--- src/rtl/pipeline_hazard_ctrl_pkg.sv ---
// -----------------------------------------------------------------------------
// hazard_pkg
// Shared definitions for the pipeline hazard controller:
//   hz_state_t  - controller state (RUN, SQUASH)
//   IF_ID..MEM_WB - bit positions of each pipeline register in the valid vector
// -----------------------------------------------------------------------------
package hazard_pkg;

   // RUN: normal operation. SQUASH: the next fetch response belongs to the
   // path abandoned by a redirect and must not enter IF/ID as a valid instr.
   typedef enum logic [0:0] {
      RUN    = 1'b0,
      SQUASH = 1'b1
   } hz_state_t;

   localparam int IF_ID      = 0;
   localparam int ID_EX      = 1;
   localparam int EX_MEM     = 2;
   localparam int MEM_WB     = 3;
   localparam int NUM_STAGES = 4;

endpackage

--- src/rtl/pipeline_hazard_ctrl_perf_counter.sv ---
// -----------------------------------------------------------------------------
// perf_counter
// Free-running event counter that wraps modulo 2^CNT_W.
// Ports:
//   clk   in  clock
//   rst   in  synchronous active-high reset (count -> 0)
//   inc   in  add one this cycle
//   count out current count (registered)
// -----------------------------------------------------------------------------
module perf_counter #(
   parameter int CNT_W = 32
) (
   input  logic             clk,
   input  logic             rst,
   input  logic             inc,
   output logic [CNT_W-1:0] count
);

   logic [CNT_W-1:0] count_q;

   // Count update; overflow wraps silently.
   always_ff @(posedge clk) begin
      if (rst) begin
         count_q <= '0;
      end else if (inc) begin
         count_q <= count_q + CNT_W'(1);
      end else begin
         count_q <= count_q;
      end
   end

   assign count = count_q;

endmodule

--- src/rtl/pipeline_hazard_ctrl.sv ---
// -----------------------------------------------------------------------------
// pipeline_hazard_ctrl
// Central stall/flush controller for the 5-stage rv32i pipeline. Decodes the
// data-cache stall, load-use bubble, EX redirect and instruction-cache stall
// (in that priority) into per-stage load enables, and tracks a valid bit per
// pipeline register, exported as active-high flush_* (flush = ~valid).
// Ports:
//   clk, rst                 clock, synchronous active-high reset
//   bubble                   load-use hazard request from EX
//   br_redirect              taken branch/jump in EX (ignored if ID/EX invalid)
//   icache_read/icache_resp  fetch request outstanding / fetch data valid
//   dcache_req/dcache_resp   MEM access outstanding / access completes
//   load_pc, load_*          register load enables (combinational)
//   flush_*                  pipeline register holds a bubble (registered)
//   stall_cycles             cycles with any stage frozen
//   bubble_count             load-use bubbles inserted
//   flush_count              redirects taken
// -----------------------------------------------------------------------------
module pipeline_hazard_ctrl
   import hazard_pkg::*;
#(
   parameter int CNT_W = 32
) (
   input  logic             clk,
   input  logic             rst,
   input  logic             bubble,
   input  logic             br_redirect,
   input  logic             icache_read,
   input  logic             icache_resp,
   input  logic             dcache_req,
   input  logic             dcache_resp,
   output logic             load_pc,
   output logic             load_if_id,
   output logic             load_id_ex,
   output logic             load_ex_mem,
   output logic             load_mem_wb,
   output logic             flush_if_id,
   output logic             flush_id_ex,
   output logic             flush_ex_mem,
   output logic             flush_mem_wb,
   output logic [CNT_W-1:0] stall_cycles,
   output logic [CNT_W-1:0] bubble_count,
   output logic [CNT_W-1:0] flush_count
);

   logic [NUM_STAGES-1:0] valid_q;
   logic [NUM_STAGES-1:0] valid_d;
   hz_state_t             state_q;
   hz_state_t             state_d;

   logic dstall_s;
   logic istall_s;
   logic stall_inc_s;
   logic bubble_inc_s;
   logic flush_inc_s;

   assign dstall_s = dcache_req & ~dcache_resp;
   assign istall_s = icache_read & ~icache_resp;

   // Priority decode of hazards into load enables, next valid bits and next state.
   always_comb begin
      valid_d      = valid_q;
      state_d      = state_q;
      load_pc      = 1'b0;
      load_if_id   = 1'b0;
      load_id_ex   = 1'b0;
      load_ex_mem  = 1'b0;
      load_mem_wb  = 1'b0;
      stall_inc_s  = 1'b0;
      bubble_inc_s = 1'b0;
      flush_inc_s  = 1'b0;

      if (rst) begin
         // Everything frozen; registers are cleared by the sequential block.
         valid_d = valid_q;
      end else if (dstall_s) begin
         // Whole pipe frozen, including any fetch response arriving now.
         stall_inc_s = 1'b1;
      end else if (bubble) begin
         // Hold the consumer in EX; a bubble enters EX/MEM. Any redirect this
         // cycle used stale operands and is re-resolved next cycle.
         load_ex_mem     = 1'b1;
         load_mem_wb     = 1'b1;
         valid_d[EX_MEM] = 1'b0;
         valid_d[MEM_WB] = valid_q[EX_MEM];
         stall_inc_s     = 1'b1;
         bubble_inc_s    = 1'b1;
      end else if (br_redirect && valid_q[ID_EX]) begin
         // Wrong-path instrs in IF/ID and ID/EX are killed; IF/ID and ID/EX
         // may load garbage since their valid bits are cleared.
         load_pc         = 1'b1;
         load_if_id      = 1'b1;
         load_id_ex      = 1'b1;
         load_ex_mem     = 1'b1;
         load_mem_wb     = 1'b1;
         valid_d[IF_ID]  = 1'b0;
         valid_d[ID_EX]  = 1'b0;
         valid_d[EX_MEM] = valid_q[ID_EX];
         valid_d[MEM_WB] = valid_q[EX_MEM];
         flush_inc_s     = 1'b1;
         // An outstanding wrong-path fetch must be discarded when it returns.
         if (istall_s) begin
            state_d = SQUASH;
         end else begin
            state_d = state_q;
         end
      end else if (istall_s) begin
         // Fetch pending: hold PC and IF/ID, drain the rest behind a bubble.
         load_id_ex      = 1'b1;
         load_ex_mem     = 1'b1;
         load_mem_wb     = 1'b1;
         valid_d[ID_EX]  = 1'b0;
         valid_d[EX_MEM] = valid_q[ID_EX];
         valid_d[MEM_WB] = valid_q[EX_MEM];
         stall_inc_s     = 1'b1;
      end else begin
         load_pc         = 1'b1;
         load_if_id      = 1'b1;
         load_id_ex      = 1'b1;
         load_ex_mem     = 1'b1;
         load_mem_wb     = 1'b1;
         valid_d[ID_EX]  = valid_q[IF_ID];
         valid_d[EX_MEM] = valid_q[ID_EX];
         valid_d[MEM_WB] = valid_q[EX_MEM];
         case (state_q)
            SQUASH: begin
               // This response is the abandoned fetch: load it as a bubble.
               valid_d[IF_ID] = 1'b0;
               state_d        = RUN;
            end
            RUN: begin
               valid_d[IF_ID] = 1'b1;
            end
            default: begin
               valid_d[IF_ID] = 1'b0;
               state_d        = RUN;
            end
         endcase
      end
   end

   // Valid-bit register and controller state.
   always_ff @(posedge clk) begin
      if (rst) begin
         valid_q <= '0;
         state_q <= RUN;
      end else begin
         valid_q <= valid_d;
         state_q <= state_d;
      end
   end

   assign flush_if_id  = ~valid_q[IF_ID];
   assign flush_id_ex  = ~valid_q[ID_EX];
   assign flush_ex_mem = ~valid_q[EX_MEM];
   assign flush_mem_wb = ~valid_q[MEM_WB];

   perf_counter #(.CNT_W(CNT_W)) u_stall_cnt (
      .clk   (clk),
      .rst   (rst),
      .inc   (stall_inc_s),
      .count (stall_cycles)
   );

   perf_counter #(.CNT_W(CNT_W)) u_bubble_cnt (
      .clk   (clk),
      .rst   (rst),
      .inc   (bubble_inc_s),
      .count (bubble_count)
   );

   perf_counter #(.CNT_W(CNT_W)) u_flush_cnt (
      .clk   (clk),
      .rst   (rst),
      .inc   (flush_inc_s),
      .count (flush_count)
   );

endmodule
--- config.mk ---
export PLATFORM = asap7
export DESIGN_NAME = pipeline_hazard_ctrl
export DESIGN_NICKNAME = d
export VERILOG_FILES = /design/src/rtl/pipeline_hazard_ctrl_pkg.sv /design/src/rtl/pipeline_hazard_ctrl_perf_counter.sv /design/src/rtl/pipeline_hazard_ctrl.sv
export SDC_FILE = /design/constraint.sdc
export NUM_CORES = 1
export LEC_CHECK = 0
export BUFFER_PORTS_ARGS = -buffer_cell BUFx3_ASAP7_75t_R
export CORE_ASPECT_RATIO = 0.8
export CORE_MARGIN = 2.5
export CORE_UTILIZATION = 35
export CORNER = TC
export DETAILED_ROUTE_END_ITERATION = 12
export GPL_TIMING_DRIVEN = 0
export SETUP_SLACK_MARGIN = 10.0
export SYNTH_ARGS = -nofsm -noshare
export SYNTH_HDL_FRONTEND = slang
export SYNTH_HIERARCHICAL = 1
export SYNTH_MINIMUM_KEEP_SIZE = 0
export SYNTH_SLANG_ARGS = --single-unit
export TNS_END_PERCENT = 20
--- constraint.sdc ---
# times in ps, capacitances in fF
create_clock -name clk -period 450 [get_ports clk]
set_input_delay 67.5 -clock clk [delete_from_list [all_inputs] [get_ports clk]]
set_output_delay 67.5 -clock clk [all_outputs]
set_load 0.5 [all_outputs]
==> results.py, run 1 <==
metrics = {
    "outcome": {
        "run_status": "completed",
    },
    "layout": {
        "drive_gt1_share_pct": 39.59,
        "area_growth_pct": 19.57,
        "fin_util_pct": 43.54,
        "final_common_cell": "BUFx3",
        "finalNetCount": 733,
        "nFillCells": 1054,
        "final_cell_mix": "114 x BUFx3, 108 x INVx1, 101 x DFFHQNx1",
        "final_cells": 824,
        "antennaDiodeCount": 0,
        "final_area_um2": 90.41,
    },
    "detailed_routing": {
        "drt_iter0_drc": 98,
        "remaining_drc_errors": 0,
        "dr_total_vias": 5478,
        "wl_per_cell_um": 2.195,
        "final_antenna_net_count": 0,
        "routed_wl_mm": 1.809,
        "viasPerCell": 6.648,
        "drt_first_pass_iters": 3,
    },
    "timing": {
        "worst_pin_slew_ps": 75.07,
        "final_hold_viol_count": 0,
        "maxSlewHeadroom_pct": 76.54,
        "setup_violations": 0,
        "slew_viol_final": 0,
        "rsz0062_at_grt": "no",
        "tns_ps": 0,
        "skew_ps": 6.431,
        "whs_ps": 15.60,
        "period_share_pct": 85.89,
        "fmax_mhz": 2587,
        "fin_crit_ps": 386.5,
    },
    "setup_path": {
        "worstSetupStartpoint": "valid_q[1]$_SDFFE_PP0P_",
        "critical_path_required_ps": 506,
        "reg2reg_from": "valid_q[1]$_SDFFE_PP0P_",
        "critPathCaptureType": "flip-flop",
        "reg2regPathDepth": 10,
        "crit_arrival_ps": 442,
        "crit_fanout": 10,
        "crit_type": "flip-flop to flip-flop",
        "start_kind": "flip-flop",
    },
    "synth": {
        "yosysUniqueCellTypes": 27,
        "synth_fa_ha_area_share_pct": 0,
        "synth_comb_area_leader": "simple AND/OR/NAND/NOR gates",
        "synthCells": 602,
        "yosysTopAreaCellShare_pct": 38.95,
        "yosysSeqAreaShare_pct": 38.95,
        "syn-cell-area_um2": 75.61,
        "syn-num-nets": 610,
        "synth_compound_area_share_pct": 7.617,
        "synthTopCellsByArea": "DFFHQNx1 39%, XNOR2x2 8.3%, OR3x1 7.1%, INVx1 6.2%, OR4x1 6.2%",
        "synth_xor_area_share_pct": 11.51,
        "ys_warn_count": 35,
        "synth-seq-cells": 101,
        "post-synth-top-area-cell": "DFFHQNx1",
        "syn_avg_cell_area_um2": 0.1256,
        "synth-simple-area-share_pct": 33.26,
    },
    "placement": {
        "dp.cells": 808,
        "gp_congestion": 0.5384,
        "post_dp_cell_area_um2": 88.15,
        "dp_hpwl_mm": 1.471,
        "portBuffers": 112,
    },
    "floorplan": {
        "rows": 47,
        "fp.dieArea_um2": 388.9,
        "die_x_um": 21.43,
        "initial_core_util_pct": 36.42,
        "ioPinCount": 113,
        "die_height_um": 18.15,
        "core_area_um2": 207.6,
    },
    "clock_tree": {
        "cts-root-buf": "BUFx4",
        "cts.sinks": 101,
        "ctsResizeCount": 0,
        "cts_buffer_depth": 2,
        "clkSlewWorstSetupHoldPaths_ps": 33,
        "cts_tree": "done",
        "cts_setup_buffers": 0,
        "numCtsBuffers": 9,
        "hold_buffers": 0,
        "clock_latency_ps": 68,
        "cts_max_level": 3,
    },
    "hold_path": {
        "hold_depth": 2,
        "hold_start": "rst",
        "hp-class": "primary input to flip-flop",
    },
    "pwr": {
        "vdd_ir_drop_max_mv": 2.444,
        "power_density_nw_per_um2": 5074,
        "p_leak_nw": 97.81,
    },
    "global_route": {
        "grt.overflow.total": 0,
        "track_usage_pct": 5.587,
        "grt_pass1_vias": 5197,
        "grt_max_degree": 18,
        "grt_first_pass_wirelength_mm": 2.785,
    },
    "flow_run": {
        "maxCapViolCount": 0,
    },
}
==> metal layers <==
| metal | routed length [µm] | GRT usage, % | share of wire [%] |
|---|---|---|---|
| M3 | 852 | 11.11 | 47 |
| M2 | 678 | 11.76 | 37 |
| M7 | 0 | 0 | 0 |
| M6 | 0 | 0 | 0 |
| M5 | 86 | 1.736 | 4.8 |
| M4 | 192 | 2.552 | 11 |
==> Yosys cell counts <==
master,count
NAND2x1,13
OR4x1,46
OAI21x1,33
AND3x2,2
AO21x1,2
BUFx2,17
AND2x2,52
OR5x1,17
AND2x4,2
OR3x1,61
XNOR2x1,14
DFFHQNx1,101
NOR2x1,5
BUFx6f,2
AO21x2,1
INVx1,108
AO32x1,2
OA211x2,7
BUFx3,2
INVx2,2
AOI211x1,2
AOI21x1,2
OR4x2,13
XNOR2x2,39
OR2x2,21
OR3x2,1
AND3x1,35
==> where the power goes <==
part	internal, W	total (W)	switching [W]
Sequential	0.000265	0.000267	0.00000161
Clock	0.0000756	0.000172	0.0000968
Combinational	0.00000842	0.0000197	0.0000112
==> cell type report <==
cell class | count | area (µm²) | area share [%]
plain buffers | 21 | 1.706 | 1.887
flip-flops and latches | 101 | 29.45 | 32.58
inverters | 110 | 4.841 | 5.354
repair buffers | 112 | 9.798 | 10.84
well taps | 94 | 2.741 | 3.032
multi-input cells | 370 | 39.61 | 43.82
clock inverters | 4 | 0.6269 | 0.6934
clock buffers | 12 | 1.633 | 1.806
==> registers in the layout, summed over array words and instances, names as in the netlist <==
register	count
u_bubble_cnt/count	32
state_q	1
valid_q	4
u_stall_cnt/count	32
u_flush_cnt/count	32
==> worst max-delay path: stages (launching register included) <==
cell and delay (ps):
DFFHQNx1 67, INVx2 16, NAND2x1 24, AO21x1 24, AND2x2 25, INVx1 33, OR5x1 49, BUFx2 32
OR5x1 52, XNOR2x2 30, AND2x2 19
==> logic make-up (layout without fill, tap and decap cells) <==
group                  after synthesis  in the layout
AO/OA/AOI/OAI                       49             49
XOR/XNOR                            53             53
buffers and inverters              131            259
flip-flops                         101            101
AND/OR/NAND/NOR                    268            268
==> through the flow <==
stage	setup WS (ps)	total power, W
4_1_cts	66.69	0.0004622
3_5_place_dp	41.08	0.0002987
6_report	63.50	0.0004587
5_1_grt	51.58	0.0004703
3_3_place_gp	44.79	0.0002986
2_1_floorplan	93.61	0.0002905
==> final timing paths <==
check,slack (ps),end
max,64,u_stall_cnt/count[16]$_SDFFE_PP0P_
min,16,u_stall_cnt/count[12]$_SDFFE_PP0P_
max reg2reg,64,u_stall_cnt/count[16]$_SDFFE_PP0P_
min reg2reg,60,state_q$_SDFFE_PP0P_
Power figures use the tool's default switching activity.
==> inputs of run 2 (changes only) <==
--- a/config.mk
+++ b/config.mk
@@ -12,6 +12,8 @@
 export CORNER = TC
 export DETAILED_ROUTE_END_ITERATION = 12
 export GPL_TIMING_DRIVEN = 0
+export PLACE_DENSITY = 0.53
+export REMOVE_ABC_BUFFERS = 1
 export SETUP_SLACK_MARGIN = 10.0
 export SYNTH_ARGS = -nofsm -noshare
 export SYNTH_HDL_FRONTEND = slang
==> results.py, run 2 (same netlist as run 1, synthesis figures left out) <==
metrics = {
    "detailed_routing": {
        "dr_total_vias": 5370,
        "wl_per_cell_um": 2.188,
        "remaining_drc_errors": 0,
        "drt_first_pass_iters": 4,
        "routed_wl_mm": 1.755,
        "final_antenna_net_count": 0,
        "drt_iter0_drc": 111,
        "viasPerCell": 6.696,
    },
    "setup_path": {
        "critical_path_required_ps": 506,
        "cp_slowest_stage_delay_ps": 78,
        "start_kind": "flip-flop",
        "crit_chain": "INVx2 -> NAND2x1 -> AO21x1 -> AND2x2 -> INVx1 -> OR5x1 -> OR5x1 -> XNOR2x2 -> AND2x2",
        "crit_arrival_ps": 448,
        "crit_fanout": 10,
        "crit_type": "flip-flop to flip-flop",
        "critPathCaptureType": "flip-flop",
        "critPathSlowestCell": "OR5x1",
    },
    "global_route": {
        "grt_first_pass_wirelength_mm": 2.668,
        "grt_pass1_vias": 5068,
        "grt_max_degree": 33,
        "track_usage_pct": 5.352,
        "grt.overflow.total": 0,
    },
    "layout": {
        "finalNetCount": 712,
        "area_growth_pct": 17.64,
        "antennaDiodeCount": 0,
        "ff_latch_area_um2": 29.45,
        "final_common_cell": "BUFx3",
        "fin_util_pct": 42.84,
        "nFillCells": 1050,
        "final_cell_mix": "112 x BUFx3, 108 x INVx1, 101 x DFFHQNx1",
        "multi_input_area_um2": 39.61,
        "drive_gt1_share_pct": 37.71,
    },
    "floorplan": {
        "fp.dieArea_um2": 388.9,
        "core_area_um2": 207.6,
        "initial_core_util_pct": 36.42,
        "ioPinCount": 113,
        "rows": 47,
        "die_height_um": 18.15,
        "die_x_um": 21.43,
    },
    "clock_tree": {
        "clkSlewWorstSetupHoldPaths_ps": 30,
        "hold_buffers": 0,
        "cts_tree": "done",
        "cts_buffer_depth": 2,
        "clock_latency_ps": 69,
        "cts.sinks": 101,
        "cts_max_level": 3,
        "cts-root-buf": "BUFx4",
        "cts_setup_buffers": 0,
        "numCtsBuffers": 9,
        "ctsResizeCount": 0,
    },
    "timing": {
        "maxSlewHeadroom_pct": 32.50,
        "final_hold_viol_count": 0,
        "rsz0062_at_grt": "no",
        "whs_ps": 22.72,
        "period_share_pct": 87.31,
        "setup_violations": 0,
        "skew_ps": 6.307,
        "fin_crit_ps": 392.9,
        "tns_ps": 0,
        "worst_pin_slew_ps": 216.0,
        "slew_viol_final": 0,
        "fmax_mhz": 2545,
    },
    "placement": {
        "gp_congestion": 0.5308,
        "dp_hpwl_mm": 1.366,
        "portBuffers": 112,
    },
    "flow_run": {
        "maxCapViolCount": 0,
    },
    "hold_path": {
        "hp-class": "primary input to flip-flop",
    },
    "pwr": {
        "power_density_nw_per_um2": 5319,
        "vdd_ir_drop_max_mv": 2.516,
        "p_leak_nw": 95.52,
    },
    "outcome": {
        "run_status": "completed",
    },
}
## run 2: changes by cell type in the layout (fill, tap and decap cells not counted)
cell,previous run,this run
BUFx2,18,0
BUFx4f,0,1
BUFx3,114,112
BUFx6f,2,0
BUFx24,1,2
INVx6,2,0
## run 2: critical path: cells and delay by family, from the launching register on
kind,cells,cell delay (ps)
buffers and inverters,2,49
AOI/OAI and AO/OA,1,26
xor gates and xnor gates,1,30
DFF,1,69
and+or+nand+nor,5,205
## run 2: stage by stage
step	std cells	area (µm²)	setup slack, ps	total power (W)
finish	802	88.95	57.11	0.0004731
floorplan	581	73.91	91.08	0.0002883
CTS	802	88.95	58.99	0.0004762
global placement	787	86.44	45.65	0.0002959
detailed placement	787	86.44	44.41	0.0002960
global route	802	88.95	46.89	0.0004841
## run 2: layout make-up
class | count | share of cell area [%]
Clock buffer | 13 | 2.377
Multi-Input combinational cell | 370 | 44.53
Clock inverter | 2 | 0.4426
Timing Repair Buffer | 112 | 11.01
Inverter | 110 | 5.442
Tap cell | 94 | 3.081
Sequential cell | 101 | 33.11
## run 2: worst paths after layout
kind / slack (ps) / to / start / depth (start not counted)
setup / recovery: 57 / u_stall_cnt/count[16]$_SDFFE_PP0P_ / valid_q[1]$_SDFFE_PP0P_ / 9
hold / removal: 23 / valid_q[2]$_SDFFE_PP0N_ / rst / 2
setup reg to reg: 57 / u_stall_cnt/count[16]$_SDFFE_PP0P_ / valid_q[1]$_SDFFE_PP0P_ / 9
hold reg to reg: 58 / state_q$_SDFFE_PP0P_ / state_q$_SDFFE_PP0P_ / 1
## run 2: metal layers
layer	global-route usage (%)	part of all wire (%)	wire length [µm]	up-vias
M7	0	0	0	-
M6	0	0	0	0
M5	1.550	4.4	78	0
M4	2.692	9.7	171	82
M3	10.52	47	821	263
M2	11.30	39	683	2837
M1	-	-	-	2188
## run 2: power breakdown
group	internal (W)	switching [W]	leakage (nW)
registers	0.000265	0.00000155	22.1
logic	0.00000692	0.0000102	70.2
clock network	0.0000962	0.0000930	3.17
total	0.000368	0.000105	95.5
==> inputs of run 3 (changes only) <==
--- a/config.mk
+++ b/config.mk
@@ -7,7 +7,6 @@
 export LEC_CHECK = 0
 export BUFFER_PORTS_ARGS = -buffer_cell BUFx3_ASAP7_75t_R
 export CORE_ASPECT_RATIO = 0.8
-export CORE_MARGIN = 2.5
 export CORE_UTILIZATION = 35
 export CORNER = TC
 export DETAILED_ROUTE_END_ITERATION = 12
==> results.py, run 3 (same netlist as run 1, synthesis figures left out) <==
metrics = {
    "outcome": {
        "run_status": "completed",
    },
    "setup_path": {
        "reg2reg_from": "valid_q[1]$_SDFFE_PP0P_",
        "crit_type": "flip-flop to flip-flop",
        "rrSetupSlack_ps": 58,
        "critical_path_required_ps": 504,
        "reg2regPathDepth": 9,
        "crit_arrival_ps": 447,
        "timing.rr.end": "u_stall_cnt/count[16]$_SDFFE_PP0P_",
        "critPathCaptureType": "flip-flop",
        "start_kind": "flip-flop",
        "crit_fanout": 10,
    },
    "timing": {
        "skew_ps": 5.405,
        "slew_viol_final": 0,
        "period_share_pct": 87.21,
        "fin_crit_ps": 392.4,
        "maxSlewHeadroom_pct": 31.73,
        "rsz0062_at_grt": "no",
        "setup_violations": 0,
        "fmax_mhz": 2548,
        "tns_ps": 0,
        "final_hold_viol_count": 0,
        "worst_pin_slew_ps": 218.4,
    },
    "layout": {
        "area_growth_pct": 17.60,
        "drive_gt1_share_pct": 37.80,
        "nFillCells": 1075,
        "final_common_cell": "BUFx3",
        "final_cell_mix": "112 x BUFx3, 108 x INVx1, 101 x DFFHQNx1",
        "antennaDiodeCount": 0,
        "finalNetCount": 712,
    },
    "global_route": {
        "grt.overflow.total": 0,
        "grt_pass1_vias": 5134,
        "track_usage_pct": 6.845,
        "grt_max_degree": 33,
        "grt_first_pass_wirelength_mm": 2.506,
    },
    "detailed_routing": {
        "remaining_drc_errors": 0,
        "drt_iter0_drc": 128,
        "viasPerCell": 6.739,
        "final_antenna_net_count": 0,
        "drt_first_pass_iters": 4,
        "dr_total_vias": 5425,
        "routed_wl_mm": 1.560,
        "wl_per_cell_um": 1.938,
    },
    "clock_tree": {
        "clkSlewWorstSetupHoldPaths_ps": 30,
        "hold_buffers": 0,
        "cts_buffer_depth": 2,
        "cts_max_level": 3,
        "cts_tree": "done",
        "clock_latency_ps": 68,
        "ctsResizeCount": 0,
        "cts-root-buf": "BUFx4",
        "cts_setup_buffers": 0,
        "numCtsBuffers": 9,
        "cts.sinks": 101,
    },
    "floorplan": {
        "ioPinCount": 113,
        "die_x_um": 18.43,
        "die_height_um": 15.15,
        "core_area_um2": 212.1,
        "initial_core_util_pct": 35.66,
        "rows": 48,
        "fp.dieArea_um2": 279.2,
    },
    "pwr": {
        "power_density_nw_per_um2": 5374,
        "vdd_ir_drop_max_mv": 1.907,
        "power.total_w": 0.0004779,
        "p_leak_nw": 95.68,
    },
    "hold_path": {
        "hp-class": "primary input to flip-flop",
        "hold_start": "rst",
        "hold_depth": 2,
        "whs_endpoint": "valid_q[2]$_SDFFE_PP0N_",
    },
    "placement": {
        "portBuffers": 112,
        "gp_congestion": 0.5434,
        "dp_hpwl_mm": 1.175,
    },
    "flow_run": {
        "maxCapViolCount": 0,
    },
}
==> run 3: cell types whose count changed in the layout (fill, tap and decap cells not counted), sizes merged <==
| cell | previous run | this run |
|---|---|---|
| CKINVDC | 1 | 0 |
| INV | 111 | 110 |
| BUF | 125 | 128 |
==> run 3: worst max path at each step <==
stage | cells after the start | start | endpoint | slack [ps]
6_report | 9 | valid_q[1]$_SDFFE_PP0P_ | u_stall_cnt/count[16]$_SDFFE_PP0P_ | 58
5_1_grt | 9 | valid_q[1]$_SDFFE_PP0P_ | u_stall_cnt/count[16]$_SDFFE_PP0P_ | 44
4_1_cts | 9 | valid_q[1]$_SDFFE_PP0P_ | u_stall_cnt/count[16]$_SDFFE_PP0P_ | 58
3_5_place_dp | 10 | dcache_resp | u_flush_cnt/count[21]$_SDFFE_PP0P_ | 47
3_3_place_gp | 10 | dcache_resp | u_flush_cnt/count[21]$_SDFFE_PP0P_ | 47
2_1_floorplan | 9 | dcache_resp | u_flush_cnt/count[17]$_SDFFE_PP0P_ | 91
==> run 3: routing by layer <==
metal	global-route usage, %	vias to the layer above	routed length [µm]
M6	0	0	0
M1	-	2188	-
M3	12.98	267	706
M5	2.148	0	64
M7	0	-	0
M4	2.426	79	120
M2	15.91	2891	668
==> run 3: stage by stage <==
step	utilization, %	hold slack (ps)	area, µm²	cells	setup WS [ps]
6_report	41.93	20.29	88.92	805	57.56
3_5_place_dp	40.79	58.92	86.50	789	46.84
3_3_place_gp	40.79	58.04	86.50	789	46.66
4_1_cts	41.93	17.73	88.92	805	58.27
2_1_floorplan	-	54.86	73.91	581	91.08
5_1_grt	41.93	16.12	88.92	805	44.18
==> run 3: cell type report <==
cell class / count / area (µm²) / share of cell area [%]
sequential: 101 / 29.45 / 33.12
tap: 96 / 2.799 / 3.148
inverter: 110 / 4.841 / 5.444
multi-input combinational: 370 / 39.61 / 44.55
clock buffer: 16 / 2.420 / 2.722
timing repair buffer: 112 / 9.798 / 11.02
==> run 3: power breakdown <==
part	switching, W	internal, W	leakage, nW
logic	0.0000101	0.00000692	70.2
clock network	0.0000888	0.000105	3.33
registers	0.00000155	0.000265	22.1
total	0.000100	0.000377	95.7
==> run 3: critical path, cell delays in order, from the launching register on <==
cell and delay [ps]:
DFFHQNx1 68, INVx2 16, NAND2x1 26, AO21x1 26
AND2x2 26, INVx1 33, OR5x1 79, OR5x1 56
XNOR2x2 30, AND2x2 19
